`src/rtl/alu_4b_arb_seq.sv`:
```
// Round-robin arbiter and sequencer sharing one combinational alu_4b between two requesters.
// Operands are registered onto the ALU, held for EXEC_CYCLES, then the result is returned with its id.
module alu_4b_arb_seq #(
    parameter int unsigned EXEC_CYCLES = 1,
    parameter int unsigned CNT_W       = 8
) (
    input  logic             clk,
    input  logic             rst,

    input  logic             req0_valid,
    output logic             req0_ready,
    input  logic [3:0]       req0_a,
    input  logic [3:0]       req0_b,
    input  logic [3:0]       req0_inst,

    input  logic             req1_valid,
    output logic             req1_ready,
    input  logic [3:0]       req1_a,
    input  logic [3:0]       req1_b,
    input  logic [3:0]       req1_inst,

    output logic [3:0]       alu_op_a,
    output logic [3:0]       alu_op_b,
    output logic [3:0]       alu_inst,
    input  logic [3:0]       alu_out,

    output logic             rsp_valid,
    input  logic             rsp_ready,
    output logic             rsp_id,
    output logic [3:0]       rsp_data,

    output logic             busy,
    output logic [CNT_W-1:0] op_count
);

    localparam logic [1:0] IDLE = 2'd0;
    localparam logic [1:0] EXEC = 2'd1;
    localparam logic [1:0] RESP = 2'd2;

    localparam logic [3:0] ExecLoad = 4'(EXEC_CYCLES - 1);

    logic [1:0]       state_q, state_d;
    logic [3:0]       exec_cnt_q, exec_cnt_d;
    // Last granted requester; it is also the id of the operation in flight.
    logic             grant_q, grant_d;
    logic [3:0]       op_a_q, op_a_d;
    logic [3:0]       op_b_q, op_b_d;
    logic [3:0]       inst_q, inst_d;
    logic             rsp_valid_q, rsp_valid_d;
    logic             rsp_id_q, rsp_id_d;
    logic [3:0]       rsp_data_q, rsp_data_d;
    logic [CNT_W-1:0] op_count_q, op_count_d;

    logic sel;
    logic accept;

    always_comb begin
        sel = ~grant_q;
        if (req0_valid && !req1_valid) begin
            sel = 1'b0;
        end else if (req1_valid && !req0_valid) begin
            sel = 1'b1;
        end
    end

    assign req0_ready = (state_q == IDLE) && req0_valid && !sel;
    assign req1_ready = (state_q == IDLE) && req1_valid && sel;
    assign accept     = req0_ready || req1_ready;

    always_comb begin
        state_d     = state_q;
        exec_cnt_d  = exec_cnt_q;
        grant_d     = grant_q;
        op_a_d      = op_a_q;
        op_b_d      = op_b_q;
        inst_d      = inst_q;
        rsp_valid_d = rsp_valid_q;
        rsp_id_d    = rsp_id_q;
        rsp_data_d  = rsp_data_q;
        op_count_d  = op_count_q;

        case (state_q)
            IDLE: begin
                if (accept) begin
                    op_a_d     = sel ? req1_a    : req0_a;
                    op_b_d     = sel ? req1_b    : req0_b;
                    inst_d     = sel ? req1_inst : req0_inst;
                    grant_d    = sel;
                    exec_cnt_d = ExecLoad;
                    state_d    = EXEC;
                end
            end
            EXEC: begin
                if (exec_cnt_q == 4'd0) begin
                    rsp_data_d  = alu_out;
                    rsp_id_d    = grant_q;
                    rsp_valid_d = 1'b1;
                    state_d     = RESP;
                end else begin
                    exec_cnt_d = exec_cnt_q - 4'd1;
                end
            end
            RESP: begin
                if (rsp_valid_q && rsp_ready) begin
                    rsp_valid_d = 1'b0;
                    op_count_d  = op_count_q + CNT_W'(1);
                    state_d     = IDLE;
                end
            end
            default: begin
                state_d = IDLE;
            end
        endcase
    end

    always_ff @(posedge clk or posedge rst) begin
        if (rst) begin
            state_q     <= IDLE;
            exec_cnt_q  <= 4'd0;
            grant_q     <= 1'b1;
            op_a_q      <= 4'd0;
            op_b_q      <= 4'd0;
            inst_q      <= 4'd0;
            rsp_valid_q <= 1'b0;
            rsp_id_q    <= 1'b0;
            rsp_data_q  <= 4'd0;
            op_count_q  <= '0;
        end else begin
            state_q     <= state_d;
            exec_cnt_q  <= exec_cnt_d;
            grant_q     <= grant_d;
            op_a_q      <= op_a_d;
            op_b_q      <= op_b_d;
            inst_q      <= inst_d;
            rsp_valid_q <= rsp_valid_d;
            rsp_id_q    <= rsp_id_d;
            rsp_data_q  <= rsp_data_d;
            op_count_q  <= op_count_d;
        end
    end

    assign alu_op_a  = op_a_q;
    assign alu_op_b  = op_b_q;
    assign alu_inst  = inst_q;
    assign rsp_valid = rsp_valid_q;
    assign rsp_id    = rsp_id_q;
    assign rsp_data  = rsp_data_q;
    assign busy      = (state_q != IDLE);
    assign op_count  = op_count_q;

endmodule

```
`config.mk`:
```
export PLATFORM = ihp-sg13g2
export DESIGN_NAME = alu_4b_arb_seq
export DESIGN_NICKNAME = d
export VERILOG_FILES = /design/src/rtl/alu_4b_arb_seq.sv
export SDC_FILE = /design/constraint.sdc
export NUM_CORES = 1
export LEC_CHECK = 0
export BUFFER_PORTS_ARGS = -buffer_cell sg13g2_buf_2
export CAP_MARGIN = 30
export CORE_UTILIZATION = 45
export CTS_CLUSTER_DIAMETER = 50
export DETAILED_ROUTE_END_ITERATION = 12
export PLACE_DENSITY = 0.86
export SETUP_SLACK_MARGIN = 0.3
export SYNTH_ARGS = -nofsm -noshare
export SYNTH_HDL_FRONTEND = slang
export SYNTH_SLANG_ARGS = --single-unit
```
`constraint.sdc`:
```
create_clock -name clk -period 1 [get_ports clk]
set_input_delay 0.2 -clock clk [delete_from_list [all_inputs] [get_ports clk]]
set_output_delay 0.2 -clock clk [all_outputs]
set_load 0.005 [all_outputs]
```
==> results of run 1 <==
==> sequential cells by signal, summed over array words and instances, names as in the netlist <==
name and cells:
rsp_id 1, op_count 8, state_q 2, grant_q 1, alu_op_b 4, alu_inst 4, exec_cnt_q 4, rsp_valid 1
rsp_data 4, alu_op_a 4
==> stage by stage <==
stage	util	instances	power, uW
finish	0.715	283	5500
global route	0.715	283	5800
CTS	0.674	264	5140
detailed placement	0.584	224	4060
global placement	0.584	224	4020
floorplan	-	152	3470
==> worst max-delay path by stage <==
| stage | startpoint | to | slack [ns] | depth (start not counted) |
|---|---|---|---|---|
| 4_1_cts | state_q[0]$_DFFE_PP0P_ | busy | 0.07 | 4 |
| 3_3_place_gp | req1_valid | alu_inst[2]$_DFFE_PP0P_ | 0.05 | 6 |
| 6_report | state_q[0]$_DFFE_PP0P_ | exec_cnt_q[3]$_DFFE_PP0P_ | 0.03 | 7 |
| 3_5_place_dp | req1_valid | alu_op_a[0]$_DFFE_PP0P_ | 0.01 | 6 |
| 5_1_grt | state_q[0]$_DFFE_PP0P_ | req0_ready | -0.02 | 4 |
| 2_1_floorplan | op_count[1]$_DFFE_PP0P_ | op_count[7]$_DFFE_PP0P_ | 0.14 | 4 |
==> layer usage <==
layer   share of wire  global-route usage  routed length [um]  vias up
Metal1              -                   -                   -      797
Metal2           0.54               0.175                3590      647
Metal3           0.44               0.115                2940       28
Metal4          0.020                   0                 131        0
Metal5              0                   0                   0        -
==> power by group through the flow <==
stage	Clock (uW)	Sequential [uW]	Combinational (uW)
global route	770	2750	2280
finish	690	2710	2110
CTS	690	2690	1760
detailed placement	0	2710	1350
floorplan	0	2680	789
global placement	0	2700	1310
==> repair_timing <==
action / 4_1_cts / 5_1_grt
setup buffers: 24 / 19
endpoints found under the setup margin: 49 / 61
pin swaps: 16 / 15
gates resized for setup: 38 / 21
==> cell usage after synthesis <==
cell and n:
o21ai_1 11, nand2b_2 1, mux2_1 4, a22oi_1 12, nand2b_1 13, nor3_1 3, nor2b_1 3, xnor2_1 6
nand4_1 1, nor4_2 1, and2_1 1, xor2_1 2, nand3_1 4, nor4_1 1, or2_1 1, buf_2 4
nand2_2 2, a21oi_1 14, inv_1 18, a21o_1 1, nand2_1 10, nor2_1 6, dfrbpq_1 33
==> placed cells by master (no fill, tap or decap) <==
master / netlist / routed
nand2_1: 10 / 4
or2_1: 1 / 1
buf_8: 0 / 9
inv_2: 0 / 2
buf_1: 0 / 41
nor2_2: 0 / 2
a21oi_2: 0 / 14
dfrbpq_1: 33 / 10
nand2b_2: 1 / 2
xnor2_1: 6 / 6
xor2_1: 2 / 2
a22oi_1: 12 / 12
nand4_1: 1 / 1
nor3_1: 3 / 2
a21o_1: 1 / 1
nor2_1: 6 / 4
nor4_2: 1 / 2
nand3_1: 4 / 4
nor2b_2: 0 / 1
o21ai_1: 11 / 11
buf_2: 4 / 69
inv_1: 18 / 23
nand2_2: 2 / 8
nor2b_1: 3 / 2
mux2_1: 4 / 4
and2_1: 1 / 1
nor3_2: 0 / 1
nand2b_1: 13 / 12
buf_4: 0 / 9
dfrbpq_2: 0 / 23
==> critical path: stages, from the launching register on <==
cell and delay (ns):
dfrbpq_2 0.20, nor2_2 0.10, buf_2 0.12, nand2_2 0.15
buf_1 0.11, buf_2 0.08, o21ai_1 0.04, nor2b_1 0.05
==> layout make-up <==
type | count | area, um^2 | area share
flip-flops and latches | 33 | 1660 | 0.397
clock inverters | 7 | 38.1 | 0.00912
repair buffers | 119 | 1140 | 0.272
multi-input cells | 97 | 1110 | 0.267
inverters | 18 | 102 | 0.0243
clock buffers | 9 | 131 | 0.0313
==> logic make-up after synthesis <==
kind of cell           Yosys count  synth area share
multiplexers                     4            0.0266
XOR/XNOR                         8            0.0425
flip-flops                      33             0.592
AO/OA/AOI/OAI                   38             0.135
buffers and inverters           22            0.0491
AND/OR/NAND/NOR                 47             0.155
==> results.yml, run 1 <==
status:
  status: "complete, no violations"
sta:
  max_clock_freq_mhz: 1030
  finalCritPeriodShare: 0.969
  hold_viol_final: 0
  drv_fanout: 0
  skew_ns: 0.00626
  drv_slew: 0
  worst_pin_slew_ns: 0.226
  finalSetupViolCount: 0
  rsz0062_at_grt: "yes"
  final.setup.worst_slack_ns: 0.0310
  holdWs_ns: 0.141
  setup_tns_ns: 0
  slew_headroom: 0.910
  period_minus_slack_ns: 0.969
global_route:
  grt.overflow.total: 0
  grt_max_degree: 9
  grtUsageTotal: 0.0707
  grt_pass1_wl_um: 9550
  antenna_found_initial: 0
  grt_pass1_vias: 1534
setup_path:
  critPathLaunchType: "register"
  crit_fanout: 5
  critical_path_required_ns: 1.11
  ff2ff_path_depth: 7
  r2r-start: "state_q[0]$_DFFE_PP0P_"
  cp-end-kind: "register"
  reg2reg_slack_ns: 0.03
  cp.arrival_ns: 1.08
  path_class: "register to register"
  reg2reg_to: "exec_cnt_q[3]$_DFFE_PP0P_"
pwr:
  p_sw_uw: 1460
  p_comb_frac: 0.383
  power.internal_uw: 4040
  clockPowerShare: 0.125
  peakVddDrop_mv: 8.76
  swShare: 0.265
  leakage_uw: 0.140
  powerDensity_nw_per_um2: 1320
  p_seq_frac: 0.492
detailed_routing:
  via_per_inst: 5.20
  drtPass1Iterations: 4
  ant_nets: 0
  post_drt_wl_per_cell_um: 23.5
  via_count: 1472
  wirelength_um: 6660
  drc: 0
  drt_iter0_markers: 86
logic_synthesis:
  yosysUniqueCellTypes: 23
  synth.yosys.seq_area_share: 0.592
  netlist.area_leader.share: 0.592
  ys_top_cells_by_area: "dfrbpq_1, a22oi_1, a21oi_1, nand2b_1, o21ai_1"
  ys_seq_elements: 33
  syn_avg_cell_area_um2: 18.0
  syn-num-nets: 185
  yosysWarnings: 1
  syn_inst: 152
  syn_area_um2: 2730
  synth_top_area_cell: "dfrbpq_1"
placed_design:
  numPortBuffers: 61
  pre_cts_slack_ns: 0.0104
  dp_hpwl_um: 4280
  placed_area_um2: 3410
  place_congestion: 0.561
worst_hold_path:
  hp-start: "req0_a[3]"
  min_path_type: "primary input to register"
  whs_path_depth: 3
  min_to: "alu_op_a[3]$_DFFE_PP0P_"
clock_tree:
  root_buffer: "buf_4"
  cts_tree: "built"
  insertion_delay_ns: 0.23
  cts_buffers: 9
  clock-sinks: 33
  htree_num_levels: 3
  clk_pin_slew_ns: 0.04
  clockBufferDepth: 2
  hold_buffers: 0
floorplanning:
  die_h_um: 113
  rows: 20
  core_um2: 5840
  start_util: 0.468
  n_tap_cell: 0
  ioPinCount: 62
  die_w_um: 113
  die-area_um2: 12800
layout:
  antenna_cells: 0
  area_growth_syn_to_layout_pct: 52.9
  finalInstanceArea_um2: 4180
  fill_cells: 257
  drive_gt1_frac: 0.502
  finalNetCount: 311
run:
  cap_viol_max_count: 0
Power figures use the tool's default switching activity.
==> run 2, diff against run 1 <==
--- a/config.mk
+++ b/config.mk
@@ -7,10 +7,10 @@
 export LEC_CHECK = 0
 export BUFFER_PORTS_ARGS = -buffer_cell sg13g2_buf_2
 export CAP_MARGIN = 30
-export CORE_UTILIZATION = 45
+export CORE_UTILIZATION = 49
 export CTS_CLUSTER_DIAMETER = 50
 export DETAILED_ROUTE_END_ITERATION = 12
-export PLACE_DENSITY = 0.86
+export PLACE_DENSITY = 0.89
 export SETUP_SLACK_MARGIN = 0.3
 export SYNTH_ARGS = -nofsm -noshare
 export SYNTH_HDL_FRONTEND = slang
==> constraint.sdc (replaced) <==
create_clock -name clk -period 0.9 [get_ports clk]
set_input_delay 0.18 -clock clk [delete_from_list [all_inputs] [get_ports clk]]
set_output_delay 0.18 -clock clk [all_outputs]
set_load 0.005 [all_outputs]
==> run 2 against run 1 <==
  * The run now ends with negative setup slack unresolved
  * Largest power group unchanged
  * Worst setup slack worse by 0.11 ns
  * Count of clock-buffer cells in the layout unchanged
  * Fmax down 1.2%
  * Sequential share of layout area down 2.6 points
  * Global-route usage up 0.98 points
  * Flip-flop and latch count unchanged
  * Clock power up 10%
==> results.yml, run 2 (synthesized netlist as in run 1, its figures left out) <==
clock_tree:
  insertion_delay_ns: 0.22
  clk_pin_slew_ns: 0.04
  cts_tree: "built"
  htree_num_levels: 3
  clockBufferDepth: 2
  clock-sinks: 33
  cts_buffers: 9
  root_buffer: "buf_4"
floorplanning:
  die-area_um2: 12000
  n_tap_cell: 0
  die_h_um: 110
  die_w_um: 110
  core_um2: 5340
  ioPinCount: 62
  start_util: 0.511
  rows: 19
sta:
  drv_slew: 0
  rsz0062_at_grt: "yes"
  slew_headroom: 0.907
  max_clock_freq_mhz: 1020
  final.setup.worst_slack_ns: -0.0811
  finalCritPeriodShare: 1.09
  finalSetupViolCount: 21
  skew_ns: 0.00245
  drv_fanout: 0
  period_minus_slack_ns: 0.981
  setup_tns_ns: -0.613
  hold_viol_final: 0
  worst_pin_slew_ns: 0.234
layout:
  area_growth_syn_to_layout_pct: 63.6
  finalNetCount: 329
  final_common_cell: "buf_2"
  layout_common_cells: "buf_2, buf_1, inv_1"
  antenna_cells: 0
  utilization: 0.837
  largest_register_ffs: 8
  finalNonFillerCells: 301
  drive_gt1_frac: 0.512
  fill_cells: 189
pwr:
  leakage_uw: 0.101
  total_power_uw: 6530
  powerDensity_nw_per_um2: 1460
  peakVddDrop_mv: 16.4
global_route:
  grt.overflow.total: 0
  grt_max_degree: 9
  grtUsageTotal: 0.0805
  antenna_found_initial: 0
  grt_pass1_vias: 1585
  grt_pass1_wl_um: 10700
setup_path:
  crit_fanout: 3
  ff2ff_path_depth: 6
  reg2reg_slack_ns: -0.08
  reg2reg_to: "op_count[6]$_DFFE_PP0P_"
  critPathLaunchType: "register"
  r2r-start: "state_q[0]$_DFFE_PP0P_"
  cp-end-kind: "register"
  cp.arrival_ns: 1.08
  path_class: "register to register"
  critPathLaunch: "state_q[0]$_DFFE_PP0P_"
  critical_path_required_ns: 1.00
detailed_routing:
  drtPass1Iterations: 4
  via_count: 1594
  via_per_inst: 5.30
  drt_iter0_markers: 100
  post_drt_wl_per_cell_um: 23.9
  ant_nets: 0
  wirelength_um: 7180
  drc: 0
status:
  failed_checks: "negative setup slack"
  status: "complete, but fails checks"
placed_design:
  place_congestion: 0.577
  dp_hpwl_um: 4740
  dp_cells: 239
  pre_cts_slack_ns: -0.0704
  numPortBuffers: 61
worst_hold_path:
  whs_path_depth: 3
  hp-start: "req0_b[1]"
  min_to: "alu_op_b[1]$_DFFE_PP0P_"
  min_path_type: "primary input to register"
run:
  cap_viol_max_count: 0
[run 2: cell types whose count changed in the layout (fill, tap and decap cells not counted), moves of 2 or more]
| cell | delta |
|---|---|
| a21oi_1 | +2 |
| a21oi_2 | -2 |
| buf_2 | +3 |
| nor2_1 | -2 |
| nor2_2 | +2 |
| buf_1 | +5 |
| buf_8 | +9 |
[run 2: cell type report]
class                           count  area (um^2)  area share
Clock buffer                        9          131      0.0292
Clock inverter                      7         38.1     0.00852
Inverter                           18          105      0.0235
Sequential cell                    33         1660       0.371
Multi-Input combinational cell     97         1110       0.249
Timing Repair Buffer              137         1430       0.319
[run 2: what timing repair did]
action                     in CTS  in global routing
hold buffers                    0                  0
setup buffers                  31                 15
setup endpoints to repair      62                 62
pin swaps                      14                  8
resized for setup              41                 23
cloned                          0                  0
[run 2: worst max-delay path by stage]
stage,depth (start not counted),slack (ns),end
2_1_floorplan,4,0.04,op_count[7]$_DFFE_PP0P_
3_3_place_gp,7,0.02,alu_op_b[0]$_DFFE_PP0P_
3_5_place_dp,4,-0.07,op_count[7]$_DFFE_PP0P_
4_1_cts,5,-0.07,req0_ready
5_1_grt,6,-0.14,op_count[6]$_DFFE_PP0P_
6_report,6,-0.08,op_count[6]$_DFFE_PP0P_
[run 2: through the flow]
stage	area, um^2	hold slack (ns)
5_1_grt	4470	0.121
3_3_place_gp	3620	0.268
4_1_cts	4270	0.133
2_1_floorplan	2830	0.268
3_5_place_dp	3620	0.272
6_report	4470	0.136
[run 2: where the power goes]
part	total, uW	switching [uW]	internal (uW)
Clock	762	373	390
Combinational	2770	1130	1640
Sequential	3000	207	2800
Total	6530	1710	4830
[run 2: layer usage]
| layer | part of all wire | routed length [um] | up-vias | global-route usage |
|---|---|---|---|---|
| Metal5 | 0 | 0 | - | 0 |
| Metal4 | 0.034 | 245 | 0 | 0 |
| Metal3 | 0.39 | 2820 | 36 | 0.112 |
| Metal2 | 0.57 | 4110 | 728 | 0.225 |
| Metal1 | - | - | 830 | - |
[run 2: critical path, cell delays in order (launching register included)]
cell and delay, ns:
dfrbpq_2 0.20, buf_1 0.08, nand2b_2 0.13, nor4_2 0.13
buf_2 0.14, nand3_1 0.09, xnor2_1 0.10
==> run 3, diff against run 2 <==
--- a/config.mk
+++ b/config.mk
@@ -7,10 +7,10 @@
 export LEC_CHECK = 0
 export BUFFER_PORTS_ARGS = -buffer_cell sg13g2_buf_2
 export CAP_MARGIN = 30
-export CORE_UTILIZATION = 49
+export CORE_UTILIZATION = 40
 export CTS_CLUSTER_DIAMETER = 50
 export DETAILED_ROUTE_END_ITERATION = 12
-export PLACE_DENSITY = 0.89
+export PLACE_DENSITY = 0.76
 export SETUP_SLACK_MARGIN = 0.3
 export SYNTH_ARGS = -nofsm -noshare
 export SYNTH_HDL_FRONTEND = slang
==> run 3 against run 2 <==
  * The run still ends with negative setup slack unresolved
  * Routed wire length decreased by 12%
  * First-iteration DRC count decreased by 49%
  * Final cell count decreased by 4.0%
  * Global-route usage decreased by 1.5 points
  * Hold slack got worse by 0.0078 ns
==> results.yml, run 3 (synthesized netlist as in run 1, its figures left out) <==
status:
  status: "complete, but fails checks"
  failed_checks: "negative setup slack"
clock_tree:
  cts_tree: "built"
  cts_buffers: 9
  clockBufferDepth: 2
  hold_buffers: 0
  insertion_delay_ns: 0.22
  htree_num_levels: 3
  clk_pin_slew_ns: 0.04
  root_buffer: "buf_4"
  clock-sinks: 33
placed_design:
  place_congestion: 0.564
  dp_hpwl_um: 4400
  placed_area_um2: 3610
  numPortBuffers: 61
setup_path:
  cpPeakStageDelay_ns: 0.19
  critical_path_required_ns: 0.72
  path_class: "register to output port"
  cp.arrival_ns: 0.79
  cp-end-kind: "output port"
  crit_family: "flip-flops"
  crit_slowest_cell: "dfrbpq_2"
  critPathBufInv: 2
  r2r-start: "state_q[1]$_DFFE_PP0P_"
  path_cells: "nor2_2, buf_8, nand2_2, nor2b_1, buf_2"
  critPathLaunchType: "register"
  critPathLaunch: "state_q[1]$_DFFE_PP0P_"
  crit_fanout: 4
global_route:
  grt_pass1_wl_um: 9780
  grtUsageTotal: 0.0659
  grt_max_degree: 9
  antenna_found_initial: 0
  grt.overflow.total: 0
  grt_pass1_vias: 1512
pwr:
  peakVddDrop_mv: 10.5
  powerDensity_nw_per_um2: 1490
  leakage_uw: 0.169
  total_power_uw: 6650
sta:
  finalCritPeriodShare: 1.08
  max_clock_freq_mhz: 1030
  hold_viol_final: 0
  finalSetupViolCount: 20
  worst_pin_slew_ns: 0.218
  rsz0062_at_grt: "yes"
  skew_ns: 0.00550
  slew_headroom: 0.913
  drv_fanout: 0
  drv_slew: 0
  final.setup.worst_slack_ns: -0.0714
  period_minus_slack_ns: 0.971
detailed_routing:
  via_per_inst: 4.84
  drc: 0
  via_count: 1398
  post_drt_wl_per_cell_um: 21.8
  ant_nets: 0
  drtPass1Iterations: 4
  wirelength_um: 6290
  drt_iter0_markers: 51
floorplanning:
  rows: 21
  core_um2: 6520
  die_w_um: 118
  start_util: 0.419
  n_tap_cell: 0
  ioPinCount: 62
  die_h_um: 118
  die-area_um2: 13800
layout:
  finalInstanceArea_um2: 4470
  regArea_um2: 1650
  finalNetCount: 317
  multi_input_area_um2: 1100
  final_common_cell: "buf_2"
  utilization: 0.687
  antenna_cells: 0
  area_growth_syn_to_layout_pct: 63.7
  largest_register_ffs: 8
  layout_common_cells: "buf_2, buf_1, inv_1"
  drive_gt1_frac: 0.498
  fill_cells: 310
run:
  cap_viol_max_count: 0
worst_hold_path:
  min_path_type: "primary input to register"
  hp-start: "req0_a[0]"
==> run 3: cell count changes in the layout (fill, tap and decap cells not counted), sizes merged <==
cell	previous run	this run
buf	146	134
==> run 3: path summary, 6_finish.rpt <==
check,end,slack (ns),cells after the start
min,alu_op_a[0]$_DFFE_PP0P_,0.13,3
min in group asynchronous,alu_op_b[1]$_DFFE_PP0P_,0.18,2
max reg2reg,alu_inst[0]$_DFFE_PP0P_,-0.05,8
max,req0_ready,-0.07,5
max in group asynchronous,alu_op_b[3]$_DFFE_PP0P_,0.44,3
min reg2reg,alu_inst[1]$_DFFE_PP0P_,0.30,2
==> run 3: worst register-to-register path, stage by stage (launching register included) <==
cell and delay (ns):
dfrbpq_2 0.19, nor2_2 0.09, buf_1 0.09, buf_2 0.07, nand2_2 0.08, buf_8 0.11, buf_8 0.08, a21oi_2 0.06
a22oi_1 0.06
==> run 3: per-layer routing <==
metal	vias up	global-route usage	wire, um
Metal5	-	0	0
Metal4	0	0	13
Metal3	6	0.104	2740
Metal2	579	0.167	3530
Metal1	813	-	-
==> run 3: layout make-up <==
type | count | share of cell area
Sequential cell | 33 | 0.370
Timing Repair Buffer | 125 | 0.322
Multi-Input combinational cell | 97 | 0.247
Clock buffer | 9 | 0.0292
Inverter | 18 | 0.0235
Clock inverter | 7 | 0.00852
==> run 3: report_power, final <==
part	internal, uW	switching (uW)	total (uW)
Combinational	1800	1100	2900
Sequential	2790	199	2990
Clock	389	366	755
==> run 3: stage by stage <==
step	std cells	setup TNS (ns)	hold slack [ns]	worst slack [ns]
after floorplan	152	0	0.268	0.0426
after global placement	234	0	0.274	0.0146
after detailed placement	234	-0.0630	0.277	-0.0254
after CTS	278	-0.196	0.122	-0.0627
after global routing	289	-1.93	0.107	-0.145
final	289	-0.704	0.129	-0.0714
==> run 3: repair_timing <==
| item | in CTS | in global routing |
|---|---|---|
| gates cloned | 0 | 0 |
| resized for setup | 45 | 12 |
| setup endpoints to repair | 62 | 62 |
| setup buffers | 28 | 11 |
| pin swaps | 8 | 5 |
